--- src/rtl/it_state_ctrl.sv ---
// it_state_ctrl: Thumb-2 ITSTATE register with IT load, per-instruction advance and flush.
// Define IT_STATE_RESTORE_EN to add EPSR save/restore ports (epsr_it_in/epsr_it_load/epsr_it_out).
module it_state_ctrl #(
   parameter int         NESTED_ERR  = 1,
   parameter logic [7:0] RST_ITSTATE = 8'h00
) (
   input  logic       clk,
   input  logic       rst_n,
   input  logic       it_flag,
   input  logic [7:0] it_status,
   input  logic       inst_adv,
   input  logic       flush,
`ifdef IT_STATE_RESTORE_EN
   input  logic [7:0] epsr_it_in,
   input  logic       epsr_it_load,
   output logic [7:0] epsr_it_out,
`endif
   output logic [3:0] it_cond,
   output logic       in_it_blk,
   output logic [2:0] it_remain,
   output logic       it_last,
   output logic       it_err
);
   typedef enum logic {IDLE, ACTIVE} blk_t;
   logic [7:0] itstate, st_nxt, ep_val;
   logic       err_nxt, ep_ld, is_it, load, illegal, adv, nested;
   blk_t       blk_st;
`ifdef IT_STATE_RESTORE_EN
   assign ep_ld       = epsr_it_load;
   assign ep_val      = epsr_it_in;
   assign epsr_it_out = itstate;
`else
   assign ep_ld  = 1'b0;
   assign ep_val = 8'h00;
`endif
   assign blk_st    = |itstate[3:0] ? ACTIVE : IDLE;
   assign in_it_blk = blk_st == ACTIVE;
   assign it_cond   = itstate[7:4];
   assign it_remain = itstate[0] ? 3'd4 : itstate[1] ? 3'd3 : itstate[2] ? 3'd2 : itstate[3] ? 3'd1 : 3'd0;
   assign it_last   = it_remain == 3'd1;
   // a zero mask marks a hint instruction sharing the IT opcode space
   assign is_it   = inst_adv & it_flag & |it_status[3:0];
   assign load    = is_it & blk_st == IDLE;
   assign nested  = is_it & blk_st == ACTIVE;
   assign adv     = inst_adv & blk_st == ACTIVE;
   assign illegal = it_status[7:4] == 4'hF || (it_status[7:4] == 4'hE && it_status[3:0] != 4'b1000);
   always_comb begin
      st_nxt  = itstate;
      err_nxt = 1'b0;
      if (flush)
         st_nxt = 8'h00;
      else if (ep_ld)
         st_nxt = ep_val;
      else if (load) begin
         st_nxt  = illegal ? itstate : it_status;
         err_nxt = illegal;
      end else if (adv) begin
         st_nxt  = itstate[2:0] == 3'b000 ? 8'h00 : {itstate[7:5], itstate[3:0], 1'b0};
         err_nxt = nested & (NESTED_ERR != 0);
      end
   end
   always_ff @(posedge clk or negedge rst_n) begin
      if (!rst_n) begin
         itstate <= RST_ITSTATE;
         it_err  <= 1'b0;
      end else begin
         itstate <= st_nxt;
         it_err  <= err_nxt;
      end
   end
endmodule

--- config.mk ---
export PLATFORM = asap7
export DESIGN_NAME = it_state_ctrl
export DESIGN_NICKNAME = d
export VERILOG_FILES = /design/src/rtl/it_state_ctrl.sv
export SDC_FILE = /design/constraint.sdc
export NUM_CORES = 1
export LEC_CHECK = 0
export BUFFER_PORTS_ARGS = -buffer_cell BUFx2_ASAP7_75t_R
export CAP_MARGIN = 20
export CELL_PAD_IN_SITES_DETAIL_PLACEMENT = 0
export CELL_PAD_IN_SITES_GLOBAL_PLACEMENT = 2
export CORE_MARGIN = 1
export CORE_UTILIZATION = 34
export CORNER = TC
export DETAILED_ROUTE_END_ITERATION = 8
export GPL_TIMING_DRIVEN = 0
export HOLD_SLACK_MARGIN = 15.0
export MAX_ROUTING_LAYER = M5
export PLACE_DENSITY = 0.89
export REMOVE_ABC_BUFFERS = 1
export SYNTH_ARGS = -nofsm -noshare
export SYNTH_HDL_FRONTEND = slang
export SYNTH_SLANG_ARGS = --single-unit
--- constraint.sdc ---
# times in ps, capacitances in fF
create_clock -name clk -period 540 [get_ports clk]
set_clock_uncertainty 20 [all_clocks]
set_input_delay 27 -clock clk [delete_from_list [all_inputs] [get_ports clk]]
set_output_delay 27 -clock clk [all_outputs]
set_load 10 [all_outputs]
==> flow_summary.yaml, run 1 <==
grt:
  grt_max_degree: 10
  grt_pass1_vias: 862
  grt_overflow: 0
  grt_first_pass_wirelength_um: 338
  track_usage_pct: 5.970
clocking:
  cts_htree_levels: 1
  clkSlewWorstSetupHoldPaths_ps: 17
  clkSinkCount: 9
  root_buffer: "BUFx2"
  clk_latency_ps: 38
  cts.repair.resized: 0
  cts_setup_buffers: 0
  tritoncts: "built"
  cts_max_path_buffers: 2
  cts_buffers: 3
sta:
  period_share_pct: 53.26
  finalSetupViolCount: 0
  rsz0062_at_grt: "false"
  finalHoldViolCount: 0
  max_freq_mhz: 3477
  drv_slew: 0
  fin_setup_tns_ps: 0
  slew_headroom_pct: 77.33
  worst_pin_slew_ps: 72.53
  min_period_ps: 287.6
finish:
  final_area_um2: 14.17
  fin_cells: 163
  area_growth_pct: 37.28
  finalNetCount: 137
  diodes: 0
  drive_above_1_share_pct: 52.85
floorplan:
  die_area_um2: 56.40
  core_um2: 29.45
  start_util_pct: 35.05
  io_pins: 23
  die_h_um: 7.510
  fp.dieW_um: 7.510
  rows: 20
routing:
  vias: 833
  wl_m4_um: 8
  wl_m3_um: 97
  wl_per_cell_um: 1.184
  initialDrtViolationCount: 6
  drc: 0
  drt_pass1_iterations: 2
  drtAntennaViolNets: 0
  wl_m2_um: 74
  vias_per_cell: 5.110
  drt_wl_total_um: 193
synthesis:
  yosysSeqAreaShare_pct: 33.05
  avgSynthCellArea_um2: 0.1259
  syn_inst: 82
  ys_ff_latch: 9
  yosysUniqueCellTypes: 26
  ys_warn_count: 1
  synth.cell_area_um2: 10.32
pwr:
  p_switching_w: 0.00003940
  sw_frac_of_total_pct: 49.06
  seq_power_share_pct: 23.8
  p_leak_nw: 10.25
  pwr-share-comb_pct: 58.8
  p_per_area_mw_per_mm2: 5667
  clock_power_share_pct: 17.4
  vdd_drop_max_mv: 2.381
  p_int_w: 0.00004090
setup_path:
  crit_type: "flop to output pin"
  cp-end-kind: "output pin"
  cp.arrival_ps: 241
  setup.worst_path.start_class: "flop"
  crit_path_max_fanout: 8
  cp_data_required_time_ps: 493
min_path:
  holdCritPathClass: "primary input to flop"
placement:
  dpl_cell_area_um2: 12.86
  gp_congestion: 0.5126
  io_buffers: 22
  dp.cells: 145
  hpwl_um: 160.9
run:
  drv_cap: 0
status:
  outcome: "completed"
[stage by stage]
stage / util (%) / setup slack, ps / power [W] / hold WS [ps]
global placement: 43.66 / 269.7 / 0.00006481 / 7.941
global route: 48.12 / 245.5 / 0.00008318 / 19.05
CTS: 48.12 / 252.3 / 0.00008076 / 17.52
detailed placement: 43.66 / 270.4 / 0.00006484 / 8.239
floorplan: - / 262.2 / 0.00005615 / -14.16
finish: 48.12 / 252.4 / 0.00008031 / 18.20
[state kept, by name, indices dropped and copies added, names as in the netlist]
register	flops
it_err	1
itstate	8
[cell families (layout without fill, tap and decap cells)]
logic type             Yosys count  after routing  synth area share, %
AO/OA/AOI/OAI                   22             22                27.54
buffers and inverters           23             56                12.57
flip-flops                       9              9                33.05
other                            1              9               0.4237
AND/OR/NAND/NOR                 27             27                26.41
[power by group through the flow]
| stage | sequential (W) | combinational (W) | clock (W) |
|---|---|---|---|
| floorplan | 0.0000189 | 0.0000373 | 0 |
| global placement | 0.0000194 | 0.0000454 | 0 |
| detailed placement | 0.0000194 | 0.0000454 | 0 |
| CTS | 0.0000191 | 0.0000475 | 0.0000142 |
| global route | 0.0000194 | 0.0000491 | 0.0000147 |
| finish | 0.0000191 | 0.0000472 | 0.0000139 |
[synthesized netlist by cell type]
| cell | n | area share, % |
|---|---|---|
| INVx1 | 15 | 6.4 |
| AND2x2 | 9 | 7.6 |
| DFFASRHQNx1 | 9 | 33 |
| BUFx2 | 6 | 4.2 |
| AND3x1 | 5 | 4.2 |
| AO21x1 | 5 | 4.2 |
| OA211x2 | 5 | 5.6 |
| OA21x2 | 3 | 3.0 |
| OAI21x1 | 3 | 3.4 |
| OR2x2 | 3 | 2.5 |
| AOI221x1 | 2 | 4.0 |
| OA31x2 | 2 | 4.2 |
| OR3x1 | 2 | 1.7 |
| AND4x1 | 1 | 0.99 |
| AND4x2 | 1 | 1.1 |
| AOI211x1 | 1 | 1.7 |
| AOI22x1 | 1 | 1.4 |
| BUFx6f | 1 | 1.4 |
| INVx2 | 1 | 0.56 |
| NAND2x1 | 1 | 0.85 |
| NAND3x1 | 1 | 1.6 |
| NAND3x2 | 1 | 2.8 |
| NOR2x1 | 1 | 0.85 |
| OR4x1 | 1 | 0.99 |
| OR5x1 | 1 | 1.1 |
| TIEHIx1 | 1 | 0.42 |
[layer usage]
metal	vias up	part of all wire [%]	global-route usage [%]
M3	36	50	9.563
M5	0	6.7	2.889
M7	-	0	-
M6	0	0	-
M1	347	-	-
M4	16	4.1	0.7977
M2	434	38	9.073
[critical path, stage by stage, from the launching register on]
cell and delay [ps]:
DFFASRHQNx1 86, AND4x2 63, INVx2 14, BUFx2 37
[layout by cell type, fill, tap and decap left out]
master and n:
BUFx2 40, INVx1 15, AND2x2 9, DFFASRHQNx1 9, TIEHIx1 9, AND3x1 5, AO21x1 5, OA211x2 5
OA21x2 3, OR2x2 3, OAI21x1 3, OR3x1 2, OA31x2 2, AOI221x1 2, AND4x2 1, INVx2 1
OR4x1 1, NAND3x2 1, NOR2x1 1, AOI211x1 1, NAND3x1 1, AND4x1 1, AOI22x1 1, NAND2x1 1
OR5x1 1
[what timing repair did]
action                                 4_1_cts  5_1_grt
setup endpoints to repair                    0        0
endpoints found under the hold margin       17        0
hold buffers                                14        0
[area by class of cell]
cell class | instances | area, um^2
Tie cell | 9 | 0.3937
Inverter | 16 | 0.7144
Tap cell | 40 | 1.166
Timing Repair Buffer | 36 | 2.624
Clock buffer | 4 | 0.2916
Sequential cell | 9 | 3.412
Fill cell | 171 | 15.28
Multi-Input combinational cell | 49 | 5.570
[final timing paths]
path | start | end | slack (ps) | cells after the start
hold reg to reg | itstate[4]$_DFFE_PN0P_ | itstate[4]$_DFFE_PN0P_ | 58 | 2
min in group asynchronous | rst_n | itstate[1]$_DFFE_PN0P_ | 26 | 5
setup reg to reg | itstate[0]$_DFFE_PN0P_ | itstate[1]$_DFFE_PN0P_ | 257 | 5
max in group asynchronous | rst_n | it_err$_DFF_PN0_ | 458 | 5
hold / removal | flush | itstate[0]$_DFFE_PN0P_ | 18 | 4
setup / recovery | itstate[0]$_DFFE_PN0P_ | in_it_blk | 252 | 3
No activity file was read; power rests on OpenSTA's default activity.
==> inputs of run 2 (changes only) <==
--- a/config.mk
+++ b/config.mk
@@ -10,13 +10,13 @@
 export CELL_PAD_IN_SITES_DETAIL_PLACEMENT = 0
 export CELL_PAD_IN_SITES_GLOBAL_PLACEMENT = 2
 export CORE_MARGIN = 1
-export CORE_UTILIZATION = 34
+export CORE_UTILIZATION = 29
 export CORNER = TC
 export DETAILED_ROUTE_END_ITERATION = 8
 export GPL_TIMING_DRIVEN = 0
 export HOLD_SLACK_MARGIN = 15.0
 export MAX_ROUTING_LAYER = M5
-export PLACE_DENSITY = 0.89
+export PLACE_DENSITY = 0.81
 export REMOVE_ABC_BUFFERS = 1
 export SYNTH_ARGS = -nofsm -noshare
 export SYNTH_HDL_FRONTEND = slang
==> constraint.sdc (replaced) <==
# times in ps, capacitances in fF
create_clock -name clk -period 243 [get_ports clk]
set_clock_uncertainty 20 [all_clocks]
set_input_delay 12.15 -clock clk [delete_from_list [all_inputs] [get_ports clk]]
set_output_delay 12.15 -clock clk [all_outputs]
set_load 10 [all_outputs]
==> flow_summary.yaml, run 2 (synthesized netlist as in run 1, its figures left out) <==
pwr:
  vdd_drop_max_mv: 2.596
  p_leak_nw: 11.94
  p_per_area_mw_per_mm2: 12320
finish:
  diodes: 0
  finalNetCount: 150
  largest_register_ffs: 8
  drive_above_1_share_pct: 57.35
  area_growth_pct: 49.15
  final_common_cell: "BUFx2"
  final_area_um2: 15.40
  top_regs: "itstate: 8 flops, it_err: 1 flops"
  mostFrequentLayoutCells: "BUFx2, INVx1, AND2x2, DFFASRHQNx1, TIEHIx1"
  fin_cells: 178
  largest-register: "itstate"
placement:
  io_buffers: 22
  dp.cells: 147
  hpwl_um: 169.3
  gp_congestion: 0.4988
  post-place-ws_ps: -25.71
  dpl_cell_area_um2: 12.92
setup_path:
  crit_type: "flop to flop"
  regToRegStartpoint: "itstate[3]$_DFFE_PN0P_"
  rr_endpoint: "itstate[5]$_DFFE_PN0P_"
  reg2reg_slack_ps: -8
  cp_data_required_time_ps: 243
  crit_chain: "AND4x2, AND4x1, AND2x2, AO21x1"
  cpMaxStageDelayCell: "DFFASRHQNx1"
  crit_path_max_fanout: 6
  cp.arrival_ps: 251
  setup.worst_path.start_class: "flop"
  timing.critical_path.slowest_cell_delay_ps: 74
  endpoint: "itstate[5]$_DFFE_PN0P_"
  reg2reg_depth: 4
  cp-end-kind: "flop"
  worstSetupStartpoint: "itstate[3]$_DFFE_PN0P_"
sta:
  slew_headroom_pct: 83.59
  rsz0062_at_grt: "true"
  max_freq_mhz: 3977
  fin_setup_tns_ps: -45.78
  finalHoldViolCount: 0
  worst_pin_slew_ps: 52.51
  setup_ws_ps: -8.477
  period_share_pct: 103.5
  min_period_ps: 251.5
  finalSetupViolCount: 10
  drv_slew: 0
clocking:
  cts_htree_levels: 1
  clkSinkCount: 9
  cts_max_path_buffers: 2
  clkSlewWorstSetupHoldPaths_ps: 16
  tritoncts: "built"
  cts_buffers: 3
  clk_latency_ps: 37
  root_buffer: "BUFx2"
grt:
  grt_first_pass_wirelength_um: 343
  gr-usage-m3_pct: 8.917
  gr-usage-m2_pct: 8.411
  track_usage_pct: 5.695
  grt_pass1_vias: 853
  grt.busiest_layer: "M3"
  grt_max_degree: 10
  grt_overflow: 0
  grtUsagem4_pct: 1.093
routing:
  vias: 884
  drt_wl_total_um: 204
  wl_per_cell_um: 1.146
  initialDrtViolationCount: 9
  drc: 0
  drtAntennaViolNets: 0
  drt_pass1_iterations: 2
  vias_per_cell: 4.966
floorplan:
  core_um2: 33.68
  fp.dieW_um: 7.966
  start_util_pct: 30.65
  io_pins: 23
  die_area_um2: 63.46
  rows: 21
  die_h_um: 7.966
status:
  outcome: "finished, violations left"
  violations: "setup timing"
min_path:
  holdPathStages: 5
  holdCritPathClass: "primary input to flop"
run:
  drv_cap: 0
run 2: how the worst min path moves through the flow:
stage | from | endpoint | slack [ps]
after floorplan | rst_n | it_err$_DFF_PN0_ | -29
after global placement | rst_n | itstate[5]$_DFFE_PN0P_ | -7
final | it_status[2] | itstate[2]$_DFFE_PN0P_ | 16
after global routing | it_status[2] | itstate[2]$_DFFE_PN0P_ | 17
after CTS | it_status[2] | itstate[2]$_DFFE_PN0P_ | 15
after detailed placement | rst_n | itstate[5]$_DFFE_PN0P_ | -7
run 2: through the flow:
stage	hold WS, ps	total power (W)	util [%]
after detailed placement	-6.871	0.0001446	38.36
final	15.64	0.0001896	45.71
after global routing	17.19	0.0001967	45.71
after CTS	15.30	0.0001895	45.45
after floorplan	-29.01	0.0001248	-
after global placement	-6.985	0.0001445	38.36
run 2: metal layers:
layer  up-vias  wire length, um
M1         372                -
M2         461               80
M3          34               97
M4          17                9
M5           0               17
M6           0                0
M7           -                0
run 2: timing repair:
action                                  CTS  global route
pin swaps                                10             4
setup buffers                             3             1
hold buffers                             23             0
endpoints found under the setup margin   11            11
endpoints found under the hold margin    17             0
gates resized for setup                   7             0
run 2: critical path: cells and delay by family, from the launching register on:
| family | cells | cell delay, ps |
|---|---|---|
| DFF | 1 | 74 |
| AOI/OAI and AO/OA | 1 | 18 |
| and+or+nand+nor | 3 | 121 |
run 2: layout make-up:
class                      instances  area, um^2
timing repair buffer              49       3.791
inverter                          16      0.7144
tap                               42       1.225
tie                                9      0.3937
multi-input combinational         49       5.570
clock buffer                       4      0.2916
fill                             203       18.28
sequential                         9       3.412
run 2: power breakdown:
group	switching, W	leakage (nW)	internal, W
registers	0.00000566	1.33	0.0000360
logic	0.0000698	10.3	0.0000481
clock network	0.0000135	0.273	0.0000166
